This run uses the IHP SG13G2 PDK with a modified .lib file. The gates' delay, capacitance and power values were changed, so the results differ from those of the original IHP SG13G2. The other PDK files (.lef, .gds, wire RC) are unchanged.

**src/rtl/mem_access_stage.sv**
```systemverilog
// Memory-access pipeline stage: decodes load/store ops, runs a single outstanding
// request on the data-memory port and formats load data for writeback.
module mem_access_stage #(
  parameter int TIMEOUT = 255
) (
  input  logic        cpu_clk_50M,
  input  logic        cpu_rst,
  input  logic [3:0]  ex_op,
  input  logic [31:0] ex_addr,
  input  logic [31:0] ex_wdata,
  input  logic [4:0]  ex_wa,
  input  logic        ex_wreg,
  input  logic        ex_whilo,
  input  logic [31:0] ex_dreg,
  input  logic [63:0] ex_dhilo,
  output logic [4:0]  mem_wa,
  output logic        mem_wreg,
  output logic        mem_whilo,
  output logic        mem_mreg,
  output logic [31:0] mem_dreg,
  output logic [63:0] mem_dhilo,
  output logic [3:0]  mem_dre,
  output logic        dm_req,
  output logic        dm_we,
  output logic [31:0] dm_addr,
  output logic [3:0]  dm_be,
  output logic [31:0] dm_wdata,
  input  logic        dm_ack,
  input  logic [31:0] dm_rdata,
  output logic        stall_mem,
  output logic        mem_ade,
  output logic        mem_berr,
  output logic [1:0]  o_dbg_state
);

  localparam logic [1:0] S_IDLE = 2'd0;
  localparam logic [1:0] S_WAIT = 2'd1;
  localparam logic [1:0] S_DONE = 2'd2;

  localparam logic [3:0] OP_NOP = 4'b0000;
  localparam logic [3:0] OP_LB  = 4'b0001;
  localparam logic [3:0] OP_LBU = 4'b0010;
  localparam logic [3:0] OP_LH  = 4'b0011;
  localparam logic [3:0] OP_LHU = 4'b0100;
  localparam logic [3:0] OP_LW  = 4'b0101;
  localparam logic [3:0] OP_SB  = 4'b0110;
  localparam logic [3:0] OP_SH  = 4'b0111;
  localparam logic [3:0] OP_SW  = 4'b1000;

  localparam int             CW       = $clog2(TIMEOUT + 1);
  localparam logic [CW-1:0]  CNT_LAST = CW'(TIMEOUT - 1);

  logic [1:0]    r_state;
  logic [CW-1:0] r_cnt;
  logic [31:0]   r_rdata;
  logic          r_berr;
  logic          r_dm_req;
  logic          r_dm_we;
  logic [3:0]    r_dm_be;
  logic [31:0]   r_dm_addr;
  logic [31:0]   r_dm_wdata;
  logic [3:0]    r_op;
  logic [1:0]    r_off;

  logic          w_is_byte;
  logic          w_is_half;
  logic          w_is_word;
  logic          w_is_load;
  logic          w_is_store;
  logic          w_is_mem;
  logic          w_misalign;
  logic          w_start;
  logic [3:0]    w_be;
  logic [31:0]   w_wdata;
  logic [7:0]    w_lbyte;
  logic [15:0]   w_lhalf;
  logic          w_r_is_load;
  logic [31:0]   w_load;

  // Opcode decode; unlisted codes fall through as NOP.
  always_comb begin
    w_is_byte  = 1'b0;
    w_is_half  = 1'b0;
    w_is_word  = 1'b0;
    w_is_load  = 1'b0;
    w_is_store = 1'b0;
    case (ex_op)
      OP_LB, OP_LBU: begin w_is_byte = 1'b1; w_is_load  = 1'b1; end
      OP_LH, OP_LHU: begin w_is_half = 1'b1; w_is_load  = 1'b1; end
      OP_LW:         begin w_is_word = 1'b1; w_is_load  = 1'b1; end
      OP_SB:         begin w_is_byte = 1'b1; w_is_store = 1'b1; end
      OP_SH:         begin w_is_half = 1'b1; w_is_store = 1'b1; end
      OP_SW:         begin w_is_word = 1'b1; w_is_store = 1'b1; end
      default:       ;
    endcase
  end

  assign w_is_mem   = w_is_load | w_is_store;
  assign w_misalign = (w_is_half & ex_addr[0]) | (w_is_word & (ex_addr[1:0] != 2'b00));
  assign w_start    = (r_state == S_IDLE) & w_is_mem & ~w_misalign;

  // Big-endian lanes: byte offset 0 lives in bits [31:24].
  always_comb begin
    w_be    = 4'b0000;
    w_wdata = 32'h0000_0000;
    if (w_is_byte) begin
      case (ex_addr[1:0])
        2'b00:   w_be = 4'b1000;
        2'b01:   w_be = 4'b0100;
        2'b10:   w_be = 4'b0010;
        default: w_be = 4'b0001;
      endcase
    end else if (w_is_half) begin
      w_be = ex_addr[1] ? 4'b0011 : 4'b1100;
    end else if (w_is_word) begin
      w_be = 4'b1111;
    end
    if (w_is_store) begin
      if (w_is_byte) begin
        w_wdata = {4{ex_wdata[7:0]}};
      end else if (w_is_half) begin
        w_wdata = {2{ex_wdata[15:0]}};
      end else begin
        w_wdata = ex_wdata;
      end
    end
  end

  always_ff @(posedge cpu_clk_50M) begin
    if (cpu_rst) begin
      r_state    <= S_IDLE;
      r_cnt      <= '0;
      r_rdata    <= 32'h0000_0000;
      r_berr     <= 1'b0;
      r_dm_req   <= 1'b0;
      r_dm_we    <= 1'b0;
      r_dm_be    <= 4'b0000;
      r_dm_addr  <= 32'h0000_0000;
      r_dm_wdata <= 32'h0000_0000;
      r_op       <= OP_NOP;
      r_off      <= 2'b00;
    end else begin
      case (r_state)
        S_IDLE: begin
          if (w_start) begin
            r_state    <= S_WAIT;
            r_cnt      <= '0;
            r_berr     <= 1'b0;
            r_dm_req   <= 1'b1;
            r_dm_we    <= w_is_store;
            r_dm_be    <= w_be;
            r_dm_addr  <= {ex_addr[31:2], 2'b00};
            r_dm_wdata <= w_wdata;
            r_op       <= ex_op;
            r_off      <= ex_addr[1:0];
          end
        end
        S_WAIT: begin
          // An ack in the final counted cycle still wins over the timeout.
          if (dm_ack) begin
            r_rdata  <= dm_rdata;
            r_dm_req <= 1'b0;
            r_dm_we  <= 1'b0;
            r_state  <= S_DONE;
          end else if (r_cnt == CNT_LAST) begin
            r_berr   <= 1'b1;
            r_dm_req <= 1'b0;
            r_dm_we  <= 1'b0;
            r_state  <= S_DONE;
          end else begin
            r_cnt <= r_cnt + 1'b1;
          end
        end
        S_DONE: begin
          r_state <= S_IDLE;
        end
        default: begin
          r_state  <= S_IDLE;
          r_dm_req <= 1'b0;
          r_dm_we  <= 1'b0;
        end
      endcase
    end
  end

  // Lane extraction for the completed load.
  always_comb begin
    case (r_off)
      2'b00:   w_lbyte = r_rdata[31:24];
      2'b01:   w_lbyte = r_rdata[23:16];
      2'b10:   w_lbyte = r_rdata[15:8];
      default: w_lbyte = r_rdata[7:0];
    endcase
    w_lhalf     = r_off[1] ? r_rdata[15:0] : r_rdata[31:16];
    w_r_is_load = 1'b0;
    w_load      = 32'h0000_0000;
    case (r_op)
      OP_LB:   begin w_r_is_load = 1'b1; w_load = {{24{w_lbyte[7]}}, w_lbyte}; end
      OP_LBU:  begin w_r_is_load = 1'b1; w_load = {24'h000000, w_lbyte}; end
      OP_LH:   begin w_r_is_load = 1'b1; w_load = {{16{w_lhalf[15]}}, w_lhalf}; end
      OP_LHU:  begin w_r_is_load = 1'b1; w_load = {16'h0000, w_lhalf}; end
      OP_LW:   begin w_r_is_load = 1'b1; w_load = r_rdata; end
      default: ;
    endcase
  end

  // MEM/WB side. Any stalled cycle is a bubble, so write enables drop with stall.
  always_comb begin
    mem_wa    = ex_wa;
    mem_wreg  = ex_wreg;
    mem_whilo = ex_whilo;
    mem_mreg  = 1'b0;
    mem_dreg  = ex_dreg;
    mem_dhilo = ex_dhilo;
    mem_dre   = 4'b0000;
    stall_mem = 1'b0;
    mem_ade   = 1'b0;
    mem_berr  = 1'b0;
    if (cpu_rst) begin
      mem_wreg  = 1'b0;
      mem_whilo = 1'b0;
    end else begin
      case (r_state)
        S_IDLE: begin
          if (w_is_mem) begin
            mem_wreg  = 1'b0;
            mem_whilo = 1'b0;
            if (w_misalign) begin
              mem_ade = 1'b1;
            end else begin
              stall_mem = 1'b1;
            end
          end
        end
        S_WAIT: begin
          stall_mem = 1'b1;
          mem_wreg  = 1'b0;
          mem_whilo = 1'b0;
        end
        S_DONE: begin
          if (r_berr) begin
            mem_berr  = 1'b1;
            mem_wreg  = 1'b0;
            mem_whilo = 1'b0;
          end else if (w_r_is_load) begin
            mem_mreg = 1'b1;
            mem_dre  = r_dm_be;
            mem_dreg = w_load;
          end
        end
        default: begin
          mem_wreg  = 1'b0;
          mem_whilo = 1'b0;
        end
      endcase
    end
  end

  // Handshake: dm_req stays high from the cycle after issue until the edge that
  // samples dm_ack=1 (or the timeout); addr/be/we/wdata are stable while it is high.
  assign dm_req      = r_dm_req & ~cpu_rst;
  assign dm_we       = r_dm_we & ~cpu_rst;
  assign dm_addr     = r_dm_addr;
  assign dm_be       = r_dm_be;
  assign dm_wdata    = r_dm_wdata;
  assign o_dbg_state = r_state;

endmodule

```
**config.mk**
```make
export PLATFORM = ihp-sg13g2
export DESIGN_NAME = mem_access_stage
export DESIGN_NICKNAME = d
export VERILOG_FILES = /design/src/rtl/mem_access_stage.sv
export SDC_FILE = /design/constraint.sdc
export NUM_CORES = 1
export LEC_CHECK = 0
export BUFFER_PORTS_ARGS = -buffer_cell sg13g2_buf_2
export CAP_MARGIN = 0
export CORE_MARGIN = 24
export CORE_UTILIZATION = 45
export DETAILED_ROUTE_END_ITERATION = 7
export GPL_TIMING_DRIVEN = 1
export HOLD_SLACK_MARGIN = 0.02
export LIB_FILES = /design/modified/sg13g2_stdcell_typ_1p20V_25C.lib
export PLACE_DENSITY = 0.82
export REMOVE_ABC_BUFFERS = 1
export SYNTH_ARGS = -nofsm -noshare
export SYNTH_HDL_FRONTEND = slang
export SYNTH_SLANG_ARGS = --single-unit
```
**constraint.sdc**
```tcl
create_clock -name cpu_clk_50M -period 1.36 [get_ports cpu_clk_50M]
set_clock_uncertainty 0.1 [all_clocks]
set_input_delay 0.136 -clock cpu_clk_50M [delete_from_list [all_inputs] [get_ports cpu_clk_50M]]
set_output_delay 0.136 -clock cpu_clk_50M [all_outputs]
set_load 0.02 [all_outputs]
```
**ihp-sg13g2_excerpts/config.mk**
```make
# From ihp-sg13g2/config.mk (excerpt)
# The design's config.mk overrides what is set with ?=.
export DONT_USE_CELLS += \
sg13g2_lgcp_1 \
sg13g2_sighold \
sg13g2_slgcp_1 \
sg13g2_dfrbp_2
export IO_PLACER_V ?= Metal2
export IO_PLACER_H ?= Metal3
export CORE_MARGIN ?= 17.5
export PLACE_DENSITY ?= 0.65
export MIN_ROUTING_LAYER    ?= Metal2
export MAX_ROUTING_LAYER    ?= Metal5
```
**ihp-sg13g2_excerpts/tech.lef**
```lef
# From ihp-sg13g2/lef/sg13g2_tech.lef (excerpt)
LAYER Metal2
  TYPE ROUTING ;
  DIRECTION VERTICAL ;
  PITCH 0.48 ;
  WIDTH 0.20 ;
END Metal2
LAYER Metal3
  TYPE ROUTING ;
  DIRECTION HORIZONTAL ;
  PITCH 0.42 ;
  WIDTH 0.20 ;
END Metal3
LAYER Metal4
  TYPE ROUTING ;
  DIRECTION VERTICAL ;
  PITCH 0.48 ;
  WIDTH 0.20 ;
END Metal4
LAYER Metal5
  TYPE ROUTING ;
  DIRECTION HORIZONTAL ;
  PITCH 0.42 ;
  WIDTH 0.20 ;
END Metal5
# From ihp-sg13g2/lef/sg13g2_stdcell.lef (excerpt)
SITE CoreSite
  CLASS CORE ;
  SIZE 0.48 BY 3.78 ;
END CoreSite
```
**ihp-sg13g2_excerpts/setRC.tcl**
```tcl
# From ihp-sg13g2/setRC.tcl (excerpt)
# kohm/um and pF/um, for estimates until the routed wires are extracted.
set_layer_rc -layer Metal2 -resistance 2.53519E-03 -capacitance 1.69121E-04
set_layer_rc -layer Metal3 -resistance 1.54329E-03 -capacitance 1.82832E-04
set_layer_rc -layer Metal4 -resistance 6.31424E-04 -capacitance 1.66454E-04
set_layer_rc -layer Metal5 -resistance 6.84051E-04 -capacitance 8.57431E-05
set_wire_rc -signal -resistance 2.07259E-03 -capacitance 1.73072E-04
set_wire_rc -clock -resistance 2.48603E-03 -capacitance 1.44812E-04
```
**ihp-sg13g2_excerpts/modified/cells.lib**
```liberty
/* modified .lib (not the original values) */
/* Excerpt of the modified library that the flow read. It holds, for a selection of cell families,
   the type with the most total area after synthesis of the first run. Some cells of the worst setup
   path after layout of the first run are included. Some of that path's arcs have their delay table,
   with only the index points near the path's slews and loads. Of an arc's conditions, only those
   that set its delay on the path are kept. Further tables are examples, with their first few index
   points only. Everything else is left out. */
/* /design/modified/sg13g2_stdcell_typ_1p20V_25C.lib (modified) */
library (sg13g2_stdcell_typ_1p20V_25C) {
  delay_model : table_lookup;
  capacitive_load_unit (1,pf);
  leakage_power_unit : "1pW";
  time_unit : "1ns";
  voltage_unit : "1V";
  nom_voltage : 1.2;
  power_lut_template (POWER_7x7ds1) {
    variable_1 : input_transition_time;
    variable_2 : total_output_net_capacitance;
  }
  lu_table_template (TIMING_DELAY_7x7ds1) {
    variable_1 : input_net_transition;
    variable_2 : total_output_net_capacitance;
  }
  power_lut_template (passive_POWER_7x1ds1) {
    variable_1 : input_transition_time;
  }
  cell (sg13g2_a21oi_1) {
    area : 9.072;
    cell_leakage_power : 148.82;
    pin (Y) {
      direction : "output";
      function : "!((A1*A2)+B1)";
      max_capacitance : 0.3;
      internal_power () {
        related_pin : "B1";
        rise_power (POWER_7x7ds1) {
          index_1 ("0.0186, 0.0966");
          index_2 ("0.001, 0.0234, 0.039");
          values ( \
            "0.00374813, 0.00449596, 0.00442697", \
            "0.00364878, 0.00408002, 0.00416029" \
          );
        }
      }
    }
    pin (A1) {
      direction : "input";
      capacitance : 0.0029235;
      rise_capacitance : 0.00289634;
      fall_capacitance : 0.00295066;
    }
    pin (A2) {
      direction : "input";
      capacitance : 0.00295801;
      rise_capacitance : 0.00300295;
      fall_capacitance : 0.00291307;
    }
    pin (B1) {
      direction : "input";
      capacitance : 0.00279194;
      rise_capacitance : 0.00286034;
      fall_capacitance : 0.00272356;
    }
  }
  cell (sg13g2_a22oi_1) {
    area : 10.8486;
    pin (Y) {
      direction : "output";
      function : "!((A1*A2)+(B1*B2))";
      max_capacitance : 0.3;
      timing () {
        related_pin : "B2";
        timing_sense : negative_unate;
        timing_type : combinational;
        when : "(A1 * !A2)";
        cell_fall (TIMING_DELAY_7x7ds1) {
          index_1 ("0.0186, 0.0966, 0.174");
          index_2 ("0.001, 0.0234");
          values ( \
            "0.0269901, 0.100236", \
            "0.0466832, 0.132927", \
            "0.0578595, 0.161091" \
          );
        }
      }
    }
    pin (A1) {
      direction : "input";
      capacitance : 0.0030105;
      rise_capacitance : 0.00298815;
      fall_capacitance : 0.00303285;
    }
    pin (A2) {
      direction : "input";
      capacitance : 0.00300282;
      rise_capacitance : 0.00305265;
      fall_capacitance : 0.002953;
    }
    pin (B1) {
      direction : "input";
      capacitance : 0.00294673;
      rise_capacitance : 0.0030798;
      fall_capacitance : 0.00281368;
    }
    pin (B2) {
      direction : "input";
      capacitance : 0.00292493;
      rise_capacitance : 0.00298643;
      fall_capacitance : 0.00286344;
    }
  }
  cell (sg13g2_and2_1) {
    area : 9.072;
    cell_leakage_power : 162.38;
    pin (X) {
      direction : "output";
      function : "(A*B)";
      max_capacitance : 0.3;
      timing () {
        related_pin : "A";
        timing_sense : positive_unate;
        timing_type : combinational;
        cell_rise (TIMING_DELAY_7x7ds1) {
          index_1 ("0.0186, 0.0966");
          index_2 ("0.001, 0.0234");
          values ( \
            "0.0623196, 0.126977", \
            "0.092578, 0.15815" \
          );
        }
      }
    }
    pin (A) {
      direction : "input";
      capacitance : 0.00241543;
      rise_capacitance : 0.00241715;
      fall_capacitance : 0.0024137;
    }
    pin (B) {
      direction : "input";
      capacitance : 0.00240931;
      rise_capacitance : 0.00246002;
      fall_capacitance : 0.0023586;
    }
  }
  cell (sg13g2_buf_1) {
    area : 7.2576;
    cell_leakage_power : 109.214;
    pin (X) {
      direction : "output";
      function : "A";
      max_capacitance : 0.3;
    }
    pin (A) {
      direction : "input";
      capacitance : 0.00235393;
      rise_capacitance : 0.00238444;
      fall_capacitance : 0.00232341;
    }
  }
  cell (sg13g2_buf_2) {
    area : 9.072;
    pin (X) {
      direction : "output";
      function : "A";
      max_capacitance : 0.6;
      timing () {
        related_pin : "A";
        timing_sense : positive_unate;
        timing_type : combinational;
        cell_fall (TIMING_DELAY_7x7ds1) {
          index_1 ("0.0186, 0.0966");
          index_2 ("0.001, 0.0468, 0.078");
          values ( \
            "0.0659315, 0.132373, 0.170322", \
            "0.105115, 0.172961, 0.211002" \
          );
        }
      }
    }
    pin (A) {
      direction : "input";
      capacitance : 0.00272403;
      rise_capacitance : 0.00276952;
      fall_capacitance : 0.00267854;
    }
  }
  cell (sg13g2_buf_8) {
    area : 23.5872;
    pin (X) {
      direction : "output";
      function : "A";
      max_capacitance : 2.4;
      timing () {
        related_pin : "A";
        timing_sense : positive_unate;
        timing_type : combinational;
        cell_rise (TIMING_DELAY_7x7ds1) {
          index_1 ("0.0966, 0.174, 0.3294");
          index_2 ("0.001, 0.1872");
          values ( \
            "0.101173, 0.181111", \
            "0.127738, 0.209796", \
            "0.166152, 0.25303" \
          );
        }
      }
    }
    pin (A) {
      direction : "input";
      capacitance : 0.00890841;
      rise_capacitance : 0.0090572;
      fall_capacitance : 0.00875963;
    }
  }
  cell (sg13g2_dfrbpq_1) {
    area : 48.9888;
    cell_leakage_power : 530.937;
    pin (Q) {
      direction : "output";
      function : "IQ";
      max_capacitance : 0.3;
    }
    pin (CLK) {
      direction : "input";
      capacitance : 0.00282507;
      rise_capacitance : 0.00302874;
      fall_capacitance : 0.00258746;
      internal_power () {
        rise_power (passive_POWER_7x1ds1) {
          index_1 ("0.0186, 0.0966, 0.174");
          values ( \
            "0.0143608, 0.0138587, 0.013893" \
          );
        }
      }
    }
    pin (D) {
      direction : "input";
      capacitance : 0.00144801;
      rise_capacitance : 0.00143772;
      fall_capacitance : 0.00145831;
    }
    pin (RESET_B) {
      direction : "input";
      capacitance : 0.00518839;
      rise_capacitance : 0.00519852;
      fall_capacitance : 0.00517995;
    }
    ff (IQ,IQN) {
      clear : "RESET_B'";
      clocked_on : "CLK";
      next_state : "D";
    }
  }
  cell (sg13g2_dfrbpq_2) {
    area : 50.8032;
    pin (Q) {
      direction : "output";
      function : "IQ";
      max_capacitance : 0.6;
      timing () {
        related_pin : "CLK";
        timing_sense : non_unate;
        timing_type : rising_edge;
        cell_fall (TIMING_DELAY_7x7ds1) {
          index_1 ("0.0186, 0.0966, 0.174");
          index_2 ("0.001, 0.0468, 0.078");
          values ( \
            "0.196819, 0.270419, 0.311789", \
            "0.24116, 0.314675, 0.35609", \
            "0.271032, 0.344541, 0.38596" \
          );
        }
      }
    }
    pin (CLK) {
      direction : "input";
      capacitance : 0.00283464;
      rise_capacitance : 0.00303865;
      fall_capacitance : 0.00259662;
    }
    pin (D) {
      direction : "input";
      capacitance : 0.00145175;
      rise_capacitance : 0.0014416;
      fall_capacitance : 0.0014619;
    }
    pin (RESET_B) {
      direction : "input";
      capacitance : 0.00523333;
      rise_capacitance : 0.0052439;
      fall_capacitance : 0.00522453;
    }
    ff (IQ,IQN) {
      clear : "RESET_B'";
      clocked_on : "CLK";
      next_state : "D";
    }
  }
  cell (sg13g2_inv_1) {
    area : 5.4432;
    cell_leakage_power : 44.1022;
    pin (Y) {
      direction : "output";
      function : "!(A)";
      max_capacitance : 0.3;
      timing () {
        related_pin : "A";
        timing_sense : negative_unate;
        timing_type : combinational;
        cell_rise (TIMING_DELAY_7x7ds1) {
          index_1 ("0.0186, 0.0966");
          index_2 ("0.001, 0.0234");
          values ( \
            "0.0224155, 0.0925376", \
            "0.0434184, 0.138843" \
          );
        }
      }
    }
    pin (A) {
      direction : "input";
      capacitance : 0.0025807;
      rise_capacitance : 0.00262728;
      fall_capacitance : 0.00253414;
    }
  }
  cell (sg13g2_mux2_1) {
    area : 18.144;
    cell_leakage_power : 243.876;
    pin (X) {
      direction : "output";
      function : "(!S*A0)+(S*A1)";
      max_capacitance : 0.3;
      timing () {
        related_pin : "A0";
        timing_sense : positive_unate;
        timing_type : combinational;
        cell_rise (TIMING_DELAY_7x7ds1) {
          index_1 ("0.0186, 0.0966, 0.174");
          index_2 ("0.001, 0.0234, 0.039");
          values ( \
            "0.0606548, 0.114873, 0.148953", \
            "0.08792, 0.142394, 0.176548", \
            "0.106474, 0.161633, 0.195897" \
          );
        }
      }
    }
    pin (A0) {
      direction : "input";
      capacitance : 0.00222444;
      rise_capacitance : 0.00225841;
      fall_capacitance : 0.00219046;
    }
    pin (A1) {
      direction : "input";
      capacitance : 0.00230769;
      rise_capacitance : 0.00234152;
      fall_capacitance : 0.00227386;
    }
    pin (S) {
      direction : "input";
      capacitance : 0.00404025;
      rise_capacitance : 0.00407727;
      fall_capacitance : 0.00400322;
    }
  }
  cell (sg13g2_nand2_1) {
    area : 7.2576;
    cell_leakage_power : 62.5591;
    pin (Y) {
      direction : "output";
      function : "!(A*B)";
      max_capacitance : 0.3;
      timing () {
        related_pin : "A";
        timing_sense : negative_unate;
        timing_type : combinational;
        cell_rise (TIMING_DELAY_7x7ds1) {
          index_1 ("0.0186, 0.0966, 0.174");
          index_2 ("0.001, 0.0234");
          values ( \
            "0.0174929, 0.0668824", \
            "0.0336533, 0.099725", \
            "0.0417181, 0.125747" \
          );
        }
      }
      internal_power () {
        related_pin : "B";
        rise_power (POWER_7x7ds1) {
          index_1 ("0.0186, 0.0966");
          index_2 ("0.001, 0.0234");
          values ( \
            "0.00304986, 0.00328054", \
            "0.00281134, 0.0030677" \
          );
        }
      }
    }
    pin (A) {
      direction : "input";
      capacitance : 0.0031168;
      rise_capacitance : 0.00316185;
      fall_capacitance : 0.00307176;
    }
    pin (B) {
      direction : "input";
      capacitance : 0.00321637;
      rise_capacitance : 0.00334371;
      fall_capacitance : 0.00308902;
    }
  }
  cell (sg13g2_nor2_1) {
    area : 7.2576;
    cell_leakage_power : 102.825;
    pin (Y) {
      direction : "output";
      function : "!(A+B)";
      max_capacitance : 0.3;
    }
    pin (A) {
      direction : "input";
      capacitance : 0.00273661;
      rise_capacitance : 0.00271096;
      fall_capacitance : 0.00276226;
    }
    pin (B) {
      direction : "input";
      capacitance : 0.00262715;
      rise_capacitance : 0.00269349;
      fall_capacitance : 0.00256081;
    }
  }
  cell (sg13g2_nor4_2) {
    area : 21.7728;
    pin (Y) {
      direction : "output";
      function : "!(A+B+C+D)";
      max_capacitance : 0.6;
      timing () {
        related_pin : "D";
        timing_sense : negative_unate;
        timing_type : combinational;
        cell_rise (TIMING_DELAY_7x7ds1) {
          index_1 ("0.0186, 0.0966");
          index_2 ("0.001, 0.0468");
          values ( \
            "0.0448314, 0.244738", \
            "0.0623068, 0.263182" \
          );
        }
      }
    }
    pin (A) {
      direction : "input";
      capacitance : 0.00518299;
      rise_capacitance : 0.00512312;
      fall_capacitance : 0.00524286;
    }
    pin (B) {
      direction : "input";
      capacitance : 0.00514544;
      rise_capacitance : 0.00512983;
      fall_capacitance : 0.00516105;
    }
    pin (C) {
      direction : "input";
      capacitance : 0.00510485;
      rise_capacitance : 0.00513014;
      fall_capacitance : 0.00507957;
    }
    pin (D) {
      direction : "input";
      capacitance : 0.00498057;
      rise_capacitance : 0.00514681;
      fall_capacitance : 0.00481433;
    }
  }
  cell (sg13g2_o21ai_1) {
    area : 9.072;
    cell_leakage_power : 119.042;
    pin (Y) {
      direction : "output";
      function : "!((A1+A2)*B1)";
      max_capacitance : 0.3;
      timing () {
        related_pin : "A1";
        timing_sense : negative_unate;
        timing_type : combinational;
        cell_rise (TIMING_DELAY_7x7ds1) {
          index_1 ("0.0186, 0.0966");
          index_2 ("0.001, 0.0234, 0.039");
          values ( \
            "0.0748625, 0.250462, 0.370702", \
            "0.10679, 0.286756, 0.407313" \
          );
        }
      }
    }
    pin (A1) {
      direction : "input";
      capacitance : 0.00259609;
      rise_capacitance : 0.00266742;
      fall_capacitance : 0.00252477;
    }
    pin (A2) {
      direction : "input";
      capacitance : 0.00257226;
      rise_capacitance : 0.00271621;
      fall_capacitance : 0.00242832;
    }
    pin (B1) {
      direction : "input";
      capacitance : 0.00247142;
      rise_capacitance : 0.00254071;
      fall_capacitance : 0.00240212;
    }
  }
  cell (sg13g2_or2_1) {
    area : 9.072;
    cell_leakage_power : 104.554;
    pin (X) {
      direction : "output";
      function : "(A+B)";
      max_capacitance : 0.3;
      timing () {
        related_pin : "A";
        timing_sense : positive_unate;
        timing_type : combinational;
        cell_rise (TIMING_DELAY_7x7ds1) {
          index_1 ("0.0186, 0.0966, 0.174");
          index_2 ("0.001, 0.0234, 0.039");
          values ( \
            "0.042275, 0.0917557, 0.124331", \
            "0.0701478, 0.120021, 0.152636", \
            "0.0881227, 0.138648, 0.171232" \
          );
        }
      }
    }
    pin (A) {
      direction : "input";
      capacitance : 0.00237;
      rise_capacitance : 0.00236093;
      fall_capacitance : 0.00237906;
    }
    pin (B) {
      direction : "input";
      capacitance : 0.00220524;
      rise_capacitance : 0.002255;
      fall_capacitance : 0.00215546;
    }
  }
  cell (sg13g2_tiehi) {
    area : 7.2576;
    cell_leakage_power : 72.002;
    pin (L_HI) {
      direction : "output";
      function : "1";
    }
  }
  cell (sg13g2_xnor2_1) {
    area : 14.5152;
    cell_leakage_power : 257.092;
    pin (Y) {
      direction : "output";
      function : "!(A^B)";
      max_capacitance : 0.3;
      timing () {
        related_pin : "B";
        timing_sense : positive_unate;
        timing_type : combinational;
        when : "A";
        cell_fall (TIMING_DELAY_7x7ds1) {
          index_1 ("0.0186, 0.0966");
          index_2 ("0.001, 0.0234");
          values ( \
            "0.0697817, 0.158294", \
            "0.100839, 0.191692" \
          );
        }
      }
    }
    pin (A) {
      direction : "input";
      capacitance : 0.00562179;
      rise_capacitance : 0.00565498;
      fall_capacitance : 0.0055886;
    }
    pin (B) {
      direction : "input";
      capacitance : 0.00508831;
      rise_capacitance : 0.00510961;
      fall_capacitance : 0.00506701;
    }
  }
}
```
The following results are with the modified .lib, not the original.
# Yosys cells after proc, flatten, opt, wreduce, memory -nomap -nowiden
# Cells that the tools add are included.
[word_totals]
regBits = 117
[classes]
n_addsub = 1
n_eq_ne = 25
mux = 66
n_bitwise = 11
reduce_logical = 17
[ops]
columns = ["cell", "count"]
rows = [
  ["$mux 32", 7],
  ["$pmux 32 s5", 1],
  ["$mux 1", 33],
  ["$mux 4", 8],
  ["$eq 4x3->1 const B", 6],
  ["$mux 8", 3],
  ["$pmux 8 s3", 1],
  ["$eq 4x2->1 const B", 4],
  ["$mux 16", 1],
  ["$pmux 8 s2", 1],
  ["$pmux 4 s3", 1],
  ["$reduce_or 5->1", 2],
  ["$reduce_or 3->1", 3],
  ["$add 8x1->8 const B", 1],
  ["$eq 4x1->1 const B", 2],
  ["$eq 8x8->1 const B", 1],
  ["$ne 2x2->1 const B", 4],
  ["$pmux 1 s2", 4],
  ["$reduce_and 4->1", 2],
  ["$and 1x1->1", 6],
  ["$eq 2x1->1 const B", 3],
  ["$eq 2x2->1 const B", 3],
  ["$logic_not 2->1", 3],
  ["$mux 2", 3],
  ["other kinds (10)", 17],
]

# Longest topological paths before layout
# Gate-level depths: netlist of the first run.
[depth]
depth_word = 9
mapped_depth = 10

# Worst setup path after synthesis of the first run
# No wires, ideal clock.
[synth_timing]
path_kind = "register -> output"
from = "register r_state[1], in the netlist o_dbg_state[1]"
to = "output mem_dreg[24]"
arrival_time_ns = 1.068
required_time_ns = 1.124
path_slack_ns = 0.056
stages_incl_launch_ff = 10
path_buffers = 4
path_cell_list = "dfrbpq_1 > buf_2 > inv_1 > or3_1 > buf_4 > nor2b_1 > buf_2 > buf_2 > a22oi_1 > nand2_1"
[synth_via]
elab_chain_len = 3
[synth_lines]
columns = ["element", "line_no", "source"]
rows = [
  ["start: declaration", "53", "logic [1:0] r_state;"],
  ["start signal: assignment", "131", "r_state <= S_IDLE;"],
  ["start signal: assignment", "146", "r_state <= S_WAIT;"],
  ["start signal: assignment", "164", "r_state <= S_DONE;"],
  ["$eq 2x2->1", "223", "case (r_state)"],
  ["$mux 32", "223", ""],
  ["$mux 32", "219", "if (cpu_rst) begin"],
  ["end: declaration", "20", "output logic [31:0] mem_dreg,"],
]
# Every way passes these cells.

# Worst setup path after layout of the first run
[layout_timing]
from = "register r_op[1]"
to = "output mem_dreg[5]"
[layout_via]
elab_chain_len = 7
word_cells_on_any_way = 12
classes_between = "eq/ne (5); mux (6); reduce/logical (1)"
[layout_lines]
columns = ["element", "line_no", "source"]
rows = [
  ["start: declaration", "62", "logic [3:0] r_op;"],
  ["start signal: assignment", "154", "r_op <= ex_op;"],
  ["$eq 4x3->1 (tied with other cells)", "197", "case (r_op)"],
  ["$reduce_or 5->1 (no source line)", "--", ""],
  ["$mux 1", "197", ""],
  ["$mux 32 *", "245", "end else if (w_r_is_load) begin"],
  ["$mux 32 *", "241", "if (r_berr) begin"],
  ["$mux 32 *", "223", ""],
  ["$mux 32 *", "219", ""],
]
# Mark *: on every way between the ends. The rest lies on a longest branch, timed or not.

# Cells and area after synthesis of the first run, for the excerpt's cell types
[synth_cell_usage]
columns = ["cell_type", "count", "total_area_um2"]
rows = [
  ["dfrbpq_1", 117, 5731.7],
  ["nand2_1", 190, 1378.9],
  ["a21oi_1", 100, 907.2],
  ["buf_1", 100, 725.8],
  ["mux2_1", 39, 707.6],
  ["a22oi_1", 58, 629.2],
  ["o21ai_1", 46, 417.3],
  ["inv_1", 50, 272.2],
  ["buf_2", 28, 254.0],
  ["buf_8", 8, 188.7],
  ["nor2_1", 25, 181.4],
  ["and2_1", 13, 117.9],
  ["or2_1", 7, 63.5],
  ["xnor2_1", 2, 29.0],
  ["nor4_2", 1, 21.8],
  ["tiehi", 1, 7.3],
  ["other types (19)", 100, 1101.3],
  ["all cells", 885, 12734.9],
]

# Slew, load and delay along the final worst setup path of the first run
# With extracted wires. A load is pins plus wire; the timer also models wire resistance, so a delay can differ from the table's value at that load.
[layout_path_start]
path_kind = "register -> output"
launch_clk_at_ns = 0.4191
[layout_path_arcs]
columns = ["cell_type", "arc", "edges", "wire_delay_in_ns", "input_slew_ns", "load_pF", "arc_delay_ns", "out_arrival_ns"]
rows = [
  ["dfrbpq_2", "CLK to Q", "rise to fall", 0.0000, 0.0302, 0.0241, 0.2403, 0.6594],
  ["buf_2", "A to X", "fall to fall", 0.0002, 0.0584, 0.0080, 0.0962, 0.7559],
  ["buf_2", "A to X", "fall to fall", 0.0000, 0.0286, 0.0080, 0.0810, 0.8370],
  ["xnor2_1", "B to Y", "fall to fall", 0.0001, 0.0274, 0.0107, 0.1116, 0.9487],
  ["nor4_2", "D to Y", "fall to rise", 0.0002, 0.0784, 0.0137, 0.1136, 1.0625],
  ["buf_8", "A to X", "rise to rise", 0.0002, 0.1242, 0.0440, 0.1288, 1.1914],
  ["a22oi_1", "B2 to Y", "rise to fall", 0.0014, 0.0414, 0.0070, 0.0532, 1.2461],
  ["o21ai_1", "A1 to Y", "fall to rise", 0.0001, 0.0576, 0.0072, 0.1402, 1.3864],
  ["buf_2", "A to X", "rise to rise", 0.0001, 0.1193, 0.0264, 0.1512, 1.5378],
]
[layout_capture]
arrival_time_ns = 1.5383
required_time_ns = 1.1240
path_slack_ns = -0.4143

The following results are with the modified .lib, not the original.
==> results.md, run 1 <==
- Outcome: finished with violations
- Failing checks: fanout limit, setup timing
- GR Util All Layers: 13.2%
- Yosys cell types: 35
- Layout cell share with drive strength beyond 1: 31.4%
- Pins over their fanout limit: 1
- Setup repair after global routing missed its margin: yes
- Worst vdd ir: 16900 uV
- Placed cells: 1227
- Compound-cell area share of the yosys netlist: 17.7%
- Synthesized flop and latch total: 117
- Pin count of the biggest net entering global routing: 17
- Crit end category: output pin
- Crit path max fanout: 7
- Final Cycle Share: 130%
- Tap cells: 0
- Largest family of logic cells by synthesized area: simple AND/OR/NAND/NOR gates
- First-pass GRT wire length: 68700 um
- Post-synthesis sequential area ratio: 45.0%
- CP Class: register to output pin
- Yosys warning total: 1
- GPL Wtd Cong: 0.577
- Cell Chain, Critical Path: buf_2 -> buf_2 -> xnor2_1 -> nor4_2 -> buf_8 -> a22oi_1 -> o21ai_1 -> buf_2
- Core region area: 27300 um2
- Critical-path top delay cell: dfrbpq_2
- CTS Sinks: 117
- Post-layout util: 74.8%
- Total iterations of the first detailed-routing run: 5
- Final std cells w/o fill: 1432
- Final Max Slew Viols: 0
- Clock-pin slew on the worst setup and hold paths: 0.03 ns
- Detail Route Antenna Nets: 0
- Fillcell total: 1065
- Syn-to-layout area delta: 60.4%
- Crit start category: register
- Area of the multi-input gates: 5690 um2
- Avg WL per Cell: 35.5 um
- Required @ worst endpoint: 1.12 ns
- Clock H-tree levels: 5
- Max Freq: 564 MHz
- Detail Placement HPWL: 33900 um
- Ant. Diodes: 0
- Leakage: 737 nW
- Starting density of the core: 46.6%
- Cell Rows: 43
- Metal2 WL: 23500 um
- Final min period: 1.77 ns
- Crit path DAT: 1.54 ns
- Post-route worst setup slack: -0.414 ns
- Area leader, netlist: dfrbpq_1
- Chip Height: 216 um
- Number of global-route vias before repair: 8554
- Num CTS Buffers: 49
- Top cells by area, synth: dfrbpq_1, nand2_1, a21oi_1, buf_1, mux2_1
- HP Class: input port to register
- CP peak stage delay: 0.24 ns
- Final net count: 1629
- XOR/XNOR share of the synthesized area: 0.342%
- Die W: 216 um
- Vias per Instance: 6.17
- DRC: 0
- Synth Cell Area: 12700 um2
- Full die area: 46800 um2
- Max-Slew Margin vs Limit: 91.3%
- Design Power: 13.8 mW
- Vias: 8839
- Initial DRC count: 855
- Avg Cell Area, Syn: 14.4 um2
- Grt total ovfl: 0
- Post-synthesis simple-gate area fraction: 19.5%
- Slew @ Worst Pin: 0.219 ns
- Initial antenna violation count: 0
- Setup violations, final: 58
- Final Hold Violating Endpoints: 0
- Top-Level Pins: 389
- Multiplexer area fraction after synthesis: 5.56%
- Synth top area share: 45.0%
- MaxCap Viol Count: 0
- Routed Metal4 length: 3800 um
- TritonCTS clock tree: done
- WL final: 50900 um
- Pwr/cell area: 677 nW/um2
- # port buffers: 248
- Most frequent CP cell: buf_2
- Metal3 WL: 20300 um
- CTS max path bufs: 3
- Clock Latency Late Sink: 0.41 ns
- Sequential cell area: 5750 um2
- Post-Syn Instances: 885
- Root Driver: buf_8
report_power, final:
group	internal (mW)	switching, mW	total (mW)
registers	6.43	0.101	6.53
clock network	3.86	1.48	5.34
logic	1.07	0.880	1.95
total	11.4	2.46	13.8
cell type report:
cell class	instances	share of cell area, %
clock buffer	60	7.85
inverter	50	1.39
timing repair buffer	510	30.5
tie	119	4.23
multi-input combinational	576	27.9
sequential	117	28.1
final timing paths:
path / startpoint / end / slack [ns] / cells after the start
worst max register to register: o_dbg_state[0] / dm_wdata[28] / -0.06 / 10
worst max-delay path: r_op[1] / mem_dreg[5] / -0.41 / 8
worst min-delay path: ex_addr[0] / dm_be[1] / 0.07 / 6
worst min register to register: dm_addr[24] / dm_addr[24] / 0.21 / 2
cell usage in the layout, fill, tap and decap left out, types with 6 or more instances in the layout:
master | netlist | routed
a21o_1 | 7 | 7
nor2b_1 | 15 | 9
dlygate4sd3_1 | 0 | 104
tiehi | 1 | 117
dfrbpq_1 | 117 | 109
a221oi_1 | 14 | 14
buf_4 | 4 | 15
buf_16 | 0 | 19
o21ai_1 | 46 | 46
or2_1 | 7 | 6
a21oi_2 | 1 | 9
mux2_1 | 39 | 39
a21oi_1 | 100 | 92
buf_2 | 28 | 261
dfrbpq_2 | 0 | 8
and2_1 | 13 | 9
nand3_1 | 19 | 19
nor3_1 | 11 | 9
nor2b_2 | 0 | 6
nor2_1 | 25 | 22
inv_1 | 50 | 45
buf_1 | 100 | 82
nand2b_1 | 9 | 8
buf_8 | 8 | 89
nand2_1 | 190 | 171
a22oi_1 | 58 | 58
nand2_2 | 1 | 20
worst max-delay path: cells and delay by family (launching register included):
kind                      cells  cell delay (ns)
and+or+nand+nor               1             0.11
xor gates and xnor gates      1             0.11
buffers and inverters         4             0.46
AOI/OAI and AO/OA             2             0.19
DFF                           1             0.24
Yosys cell counts (all sizes together):
| library cell | instances |
|---|---|
| inv | 50 |
| and4 | 1 |
| nor2b | 15 |
| nand2 | 191 |
| nor3 | 13 |
| and2 | 13 |
| and3 | 4 |
| buf | 140 |
| or3 | 1 |
| nor4 | 4 |
| or2 | 7 |
| nand3 | 19 |
| tiehi | 1 |
| a21oi | 101 |
| nand3b | 1 |
| xor2 | 1 |
| nand2b | 9 |
| nand4 | 4 |
| nor2 | 25 |
| tielo | 1 |
| a221oi | 14 |
| a21o | 7 |
| mux2 | 39 |
| or4 | 1 |
| o21ai | 46 |
| xnor2 | 2 |
| a22oi | 58 |
| dfrbpq | 117 |
timing repair:
| action | 4_1_cts | 5_1_grt |
|---|---|---|
| pin swaps | 31 | 39 |
| setup endpoints to repair | 42 | 153 |
| hold buffers | 104 | 0 |
| setup buffers | 25 | 21 |
| endpoints found under the hold margin | 109 | 0 |
| resized for setup | 102 | 67 |
state kept, by name (all words and copies together), names as in the netlist:
signal	cells
dm_addr	30
dm_be	4
dm_wdata	32
o_dbg_state	2
r_berr	1
r_cnt	8
r_dm_req	1
r_dm_we	1
r_off	2
r_op	4
r_rdata	32
metrics by stage:
stage	setup TNS, ns	hold WS (ns)	instance area (um2)	setup slack, ns
floorplan	-31.12	0.0905	12400	-0.431
global placement	0	0.172	15700	0.00954
detailed placement	-0.329	0.172	15700	-0.0245
CTS	-18.56	0.0368	19800	-0.317
global route	-22.47	0.0685	20400	-0.537
finish	-13.19	0.0708	20400	-0.414
kinds of logic (layout without fill, tap and decap cells):
kind of cell    Yosys count  in the layout
buf+inv                 190            620
xor+xnor                  3              3
flops                   117            117
other cells               2            119
mux                      39             39
compound gates          226            226
simple gates            308            308
per-layer routing:
metal | track usage [%] | vias to the layer above | share of wire [%]
Metal1 | - | 3993 | -
Metal2 | 30.3 | 4223 | 46
Metal3 | 19.2 | 563 | 40
Metal4 | 0.867 | 60 | 7.5
Metal5 | 3.36 | - | 6.5
No activity file was read; power rests on OpenSTA's default activity.
==> run 2: changes to the inputs <==
--- a/config.mk
+++ b/config.mk
@@ -5,6 +5,7 @@
 export SDC_FILE = /design/constraint.sdc
 export NUM_CORES = 1
 export LEC_CHECK = 0
+export ABC_AREA = 1
 export BUFFER_PORTS_ARGS = -buffer_cell sg13g2_buf_2
 export CAP_MARGIN = 0
 export CORE_MARGIN = 24
@@ -13,7 +14,7 @@
 export GPL_TIMING_DRIVEN = 1
 export HOLD_SLACK_MARGIN = 0.02
 export LIB_FILES = /design/modified/sg13g2_stdcell_typ_1p20V_25C.lib
-export PLACE_DENSITY = 0.82
+export PLACE_DENSITY = 0.81
 export REMOVE_ABC_BUFFERS = 1
 export SYNTH_ARGS = -nofsm -noshare
 export SYNTH_HDL_FRONTEND = slang
The following results are with the modified .lib, not the original.
==> results.md, run 2 <==
- Number of global-route vias before repair: 8785
- TritonCTS clock tree: done
- Grt total ovfl: 0
- Cell Chain, Critical Path: nor2_2 -> nand2b_1 -> nor2_2 -> a21oi_2 -> nor2b_2 -> a21oi_2 -> buf_8 -> nand2_2 -> nand2_2 -> nand2_2 -> buf_8
- Avg WL per Cell: 31.8 um
- Max-Slew Margin vs Limit: 90.0%
- TNS Setup: -9.91 ns
- Clock Latency Late Sink: 0.41 ns
- Final net count: 1747
- Clock-pin slew on the worst setup and hold paths: 0.02 ns
- Synthesized flop and latch total: 117
- Worst vdd ir: 10500 uV
- Full die area: 48200 um2
- Pwr/cell area: 670 nW/um2
- Crit start category: register
- Detail Route Antenna Nets: 0
- Synth top area share: 43.3%
- Yosys warning total: 1
- Initial DRC count: 738
- Metal2 WL: 22800 um
- Max Freq: 599 MHz
- CP Class: register to output pin
- Clock H-tree levels: 5
- Die W: 220 um
- First-pass GRT wire length: 68200 um
- HP Class: input port to register
- Layout cell share with drive strength beyond 1: 34.5%
- Largest family of logic cells by synthesized area: simple AND/OR/NAND/NOR gates
- Core region area: 28500 um2
- Post-Syn Instances: 1015
- Setup repair after global routing missed its margin: yes
- Leakage: 778 nW
- CTS max path bufs: 3
- Synth top cells by count: nand2_1, nor2_1, dfrbpq_1
- Hold Path Depth: 6
- Vias per Instance: 5.79
- Synth Cell Area: 13200 um2
- # port buffers: 248
- GPL Wtd Cong: 0.610
- Post-route worst setup slack: -0.309 ns
- WL final: 49300 um
- Ant. Diodes: 0
- GR Util All Layers: 13.0%
- MaxCap Viol Count: 0
- Pin count of the biggest net entering global routing: 17
- Final Cycle Share: 123%
- Starting density of the core: 46.5%
- Reg2Reg Depth: 9
- Initial antenna violation count: 0
- Top cells by area, synth: dfrbpq_1, nand2_1, nor2_1, buf_1, nor3_2
- Critical R2R Capture: dm_addr[5]
- Post-layout util: 74.0%
- Most frequent CP cell: nand2_2
- Vias: 8969
- Compound-cell area share of the yosys netlist: 9.87%
- Final Hold Violating Endpoints: 1
- Pins over their fanout limit: 1
- Chip Height: 220 um
- Crit path max fanout: 6
- CP peak stage delay: 0.27 ns
- Detail Placement HPWL: 33500 um
- Crit end category: output pin
- Final Max Slew Viols: 0
- Hold slack: -0.0206 ns
- Final min period: 1.67 ns
- XOR/XNOR share of the synthesized area: 0%
- Num CTS Buffers: 49
- Critical-path top delay cell: dfrbpq_2
- Avg Cell Area, Syn: 13.1 um2
- Most used DFF post-synth: dfrbpq_1
- Syn-to-layout area delta: 59.2%
- Required @ worst endpoint: 1.12 ns
- Metal3 WL: 20500 um
- Most frequent cell after synthesis: nand2_1
- Kind of cell adding the most delay to the critical path: simple AND/OR/NAND/NOR gates
- Commonest cells after routing, fill and taps aside: buf_2, nor2_1, nand2_1, tiehi, dfrbpq_1
- Area leader, netlist: dfrbpq_1
- Reg-to-Reg Start: o_dbg_state[0]
- Routed Metal4 length: 4230 um
- Crit path DAT: 1.43 ns
- Outcome: finished with violations
- Commonest non-fill, non-tap cell in the layout: buf_2
- Multiplexer area fraction after synthesis: 0%
- Cell Rows: 44
- CP Launch Point: r_off[1]
- Tap cells: 0
- Root Driver: buf_8
- Min-delay src: ex_addr[0]
- Top-Level Pins: 389
- WP buf/inv: 2
- DRC: 0
- Setup violations, final: 43
- Slew @ Worst Pin: 0.251 ns
- Post-synthesis sequential area ratio: 43.3%
- Total iterations of the first detailed-routing run: 5
- Post-synthesis simple-gate area fraction: 34.4%
- Flop-to-flop setup slack: 0.05 ns
- Yosys cell types: 29
- Worst min-delay path endpoint: o_dbg_state[1]
- Failing checks: hold timing, fanout limit, setup timing
- CTS Sinks: 117
==> run 2: metal layers <==
metal | vias up | part of all wire (%) | global-route usage [%]
Metal5 | - | 3.5 | 1.72
Metal4 | 32 | 8.6 | 1.64
Metal3 | 566 | 42 | 19.5
Metal2 | 4176 | 46 | 30.1
Metal1 | 4195 | - | -
==> run 2: layout make-up <==
type,instances,area (um2)
sequential,117,5740
multi-input combinational,680,6270
fill,1159,7420
timing repair buffer,483,6080
tie,119,864
inverter,91,530
clock buffer,60,1600
==> run 2: worst max path at each step <==
stage,to,depth (start not counted)
2_1_floorplan,mem_dreg[0],8
3_3_place_gp,r_cnt[6],11
3_5_place_dp,dm_addr[10],10
4_1_cts,mem_dreg[18],10
5_1_grt,mem_dreg[29],11
6_report,mem_dreg[28],11
==> run 2: stage by stage <==
stage	instances	power [mW]	worst slack (ns)	instance area (um2)
floorplan	1007	7.52	-0.608	13000
detailed placement	1348	8.24	-0.0134	16100
global placement	1347	8.20	0.0142	16000
finish	1550	14.1	-0.309	21100
global route	1550	14.5	-0.420	21100
CTS	1547	13.9	-0.283	20700
==> run 2: logic make-up after synthesis <==
family	after synthesis
and+or+nand+nor	546
buffers and inverters	216
AOI/OAI and AO/OA	134
DFF	117
other	2
==> run 2: what timing repair did <==
action	in CTS	in global routing
hold buffers	104	2
pin swaps	18	15
endpoints found under the setup margin	40	115
setup buffers	35	6
endpoints found under the hold margin	108	6
resized for setup	158	67
cloned	0	0
==> run 2: where the power goes <==
part / switching, mW / internal, mW
combinational: 1.07 / 1.06
clock: 1.45 / 3.86
sequential: 0.124 / 6.55
total: 2.65 / 11.5
==> run 2: worst reg2reg max path: stages, from the launching register on <==
cell and delay (ns):
dfrbpq_2 0.23, buf_8 0.09, nor2_2 0.05, buf_2 0.09
inv_1 0.05, nor2_2 0.15, buf_8 0.15, buf_1 0.11
nor2_1 0.05, nor3_2 0.08
==> run 3: changes to the inputs <==
--- a/config.mk
+++ b/config.mk
@@ -14,8 +14,9 @@
 export GPL_TIMING_DRIVEN = 1
 export HOLD_SLACK_MARGIN = 0.02
 export LIB_FILES = /design/modified/sg13g2_stdcell_typ_1p20V_25C.lib
-export PLACE_DENSITY = 0.81
+export PLACE_DENSITY = 0.77
 export REMOVE_ABC_BUFFERS = 1
+export SKIP_LAST_GASP = 1
 export SYNTH_ARGS = -nofsm -noshare
 export SYNTH_HDL_FRONTEND = slang
 export SYNTH_SLANG_ARGS = --single-unit
The following results are with the modified .lib, not the original.
==> results.md, run 3 (synthesis results as in run 2) <==
- Initial antenna violation count: 0
- Clock Latency Late Sink: 0.40 ns
- Tap cells: 0
- TritonCTS clock tree: done
- Final min period: 1.68 ns
- GPL Wtd Cong: 0.602
- Pwr/cell area: 669 nW/um2
- Min-delay src: ex_op[1]
- Crit start category: register
- Setup repair after global routing missed its margin: yes
- Clock-pin slew on the worst setup and hold paths: 0.03 ns
- Vias per Instance: 5.63
- Final net count: 1750
- Max-Slew Margin vs Limit: 89.6%
- MaxCap Viol Count: 0
- Flop-to-flop setup slack: 0.01 ns
- Most frequent CP cell: nand2_1
- Reg-to-Reg Start: o_dbg_state[0]
- Initial DRC count: 709
- CP Class: register to output pin
- Chip Height: 220 um
- First-pass GRT wire length: 66400 um
- Avg WL per Cell: 31.0 um
- Starting density of the core: 46.5%
- Critical R2R Capture: r_rdata[24]
- GR Util All Layers: 12.6%
- Total iterations of the first detailed-routing run: 5
- DRC: 0
- Ant. Diodes: 0
- CTS max path bufs: 3
- Pint: 11.4 mW
- WP buf/inv: 2
- Final Hold Violating Endpoints: 0
- Cell Chain, Critical Path: nand2_1 -> nand2b_1 -> nor2_2 -> a21oi_2 -> nor2b_2 -> a21oi_2 -> buf_8 -> nand2_1 -> nand2_1 -> nand2_2 -> buf_8
- Max Freq: 594 MHz
- WL final: 48100 um
- Post-layout util: 73.4%
- Number of global-route vias before repair: 8586
- Cell Rows: 44
- Clock share of power: 37.6%
- Worst min-delay path endpoint: dm_wdata[17]
- Clock H-tree levels: 5
- Pins over their fanout limit: 1
- Setup violations, final: 41
- Grt total ovfl: 0
- Final Max Slew Viols: 0
- Crit path max fanout: 7
- Design Power: 14.0 mW
- Top-Level Pins: 389
- Hold Path Depth: 5
- Required @ worst endpoint: 1.12 ns
- Die W: 220 um
- Leakage: 775 nW
- Kind of cell adding the most delay to the critical path: simple AND/OR/NAND/NOR gates
- Commonest non-fill, non-tap cell in the layout: buf_2
- Seq pwr share: 47.6%
- Vias: 8739
- CTS Sinks: 117
- Syn-to-layout area delta: 58.0%
- Worst vdd ir: 17900 uV
- Detail Placement HPWL: 33500 um
- # port buffers: 248
- Reg2Reg Depth: 10
- Root Driver: buf_8
- Final Cycle Share: 124%
- Crit end category: output pin
- Critical-path top delay cell: dfrbpq_2
- Failing checks: fanout limit, setup timing
- Outcome: finished with violations
- Layout cell share with drive strength beyond 1: 34.0%
- Crit path DAT: 1.45 ns
- Cell Area, Placed: 16100 um2
- Commonest cells after routing, fill and taps aside: buf_2, nand2_1, nor2_1, tiehi, dfrbpq_1
- CP peak stage delay: 0.26 ns
- Combinational share of power: 14.8%
- Pin count of the biggest net entering global routing: 17
- HP Class: input port to register
- Full die area: 48200 um2
- Core region area: 28500 um2
- NetSw: 2.57 mW
- Fillcell total: 1205
- Slew @ Worst Pin: 0.261 ns
- Net Sw Frac: 18.4%
- Post-route worst setup slack: -0.323 ns
- Detail Route Antenna Nets: 0
- Num CTS Buffers: 49
- Final Cell Area: 20900 um2
==> run 3: cell types whose count changed in the layout (fill, tap and decap cells not counted), moves of 2 or more <==
cell / delta
inv_2: -2
buf_16: -3
a21oi_1: +6
nand2_2: -14
a21oi_2: -6
buf_2: +19
buf_1: -13
nand2_1: +14
==> run 3: what timing repair did <==
action	in CTS	in global routing
setup buffers	31	24
setup endpoints to repair	41	136
endpoints found under the hold margin	112	5
pin swaps	13	11
resized for setup	142	60
hold buffers	102	5
==> run 3: worst max-delay path by stage <==
stage | slack [ns] | start | end | depth (start not counted)
after floorplan | -0.61 | o_dbg_state[1] | mem_dreg[0] | 8
after global placement | 0.003 | o_dbg_state[1] | mem_dreg[6] | 8
after detailed placement | -0.05 | o_dbg_state[1] | mem_dreg[14] | 8
after CTS | -0.28 | r_off[1] | mem_dreg[16] | 11
after global routing | -0.40 | r_off[1] | mem_dreg[26] | 11
final | -0.32 | r_off[1] | mem_dreg[26] | 11
==> run 3: layer usage <==
metal | wire [um] | global-route usage, %
Metal3 | 20000 | 19.0
Metal2 | 22300 | 29.1
Metal4 | 3600 | 1.20
Metal5 | 2210 | 2.18
==> run 3: final cells by class <==
type / instances / area [um2] / share of cell area (%)
timing repair buffer: 486 / 6010 / 28.7
inverter: 91 / 532 / 2.54
sequential: 117 / 5740 / 27.4
clock buffer: 60 / 1600 / 7.66
tie: 119 / 864 / 4.13
multi-input combinational: 680 / 6170 / 29.5
==> run 3: power by group through the flow <==
| stage | registers (mW) | logic [mW] | clock network, mW |
|---|---|---|---|
| after global routing | 6.68 | 2.21 | 5.48 |
| after floorplan | 6.78 | 0.739 | 0 |
| after detailed placement | 6.70 | 1.56 | 0 |
| after global placement | 6.69 | 1.53 | 0 |
| after CTS | 6.66 | 1.92 | 5.29 |
| final | 6.66 | 2.07 | 5.26 |
==> run 3: per-stage QoR <==
step	setup slack, ns	setup TNS (ns)	hold WS (ns)	std cells
2_1_floorplan	-0.608	-31.29	0.0916	1007
3_3_place_gp	0.00305	0	0.172	1352
3_5_place_dp	-0.0521	-0.296	0.172	1353
4_1_cts	-0.278	-14.27	0.0360	1540
5_1_grt	-0.398	-14.91	0.0740	1553
6_report	-0.323	-10.11	0.0689	1553
==> run 3: tightest hold or removal path, cell delays in order <==
cell and delay [ns]:
buf_2 0.10, a21oi_1 0.18, nor3_1 0.06, nor2_1 0.05, nor3_2 0.02
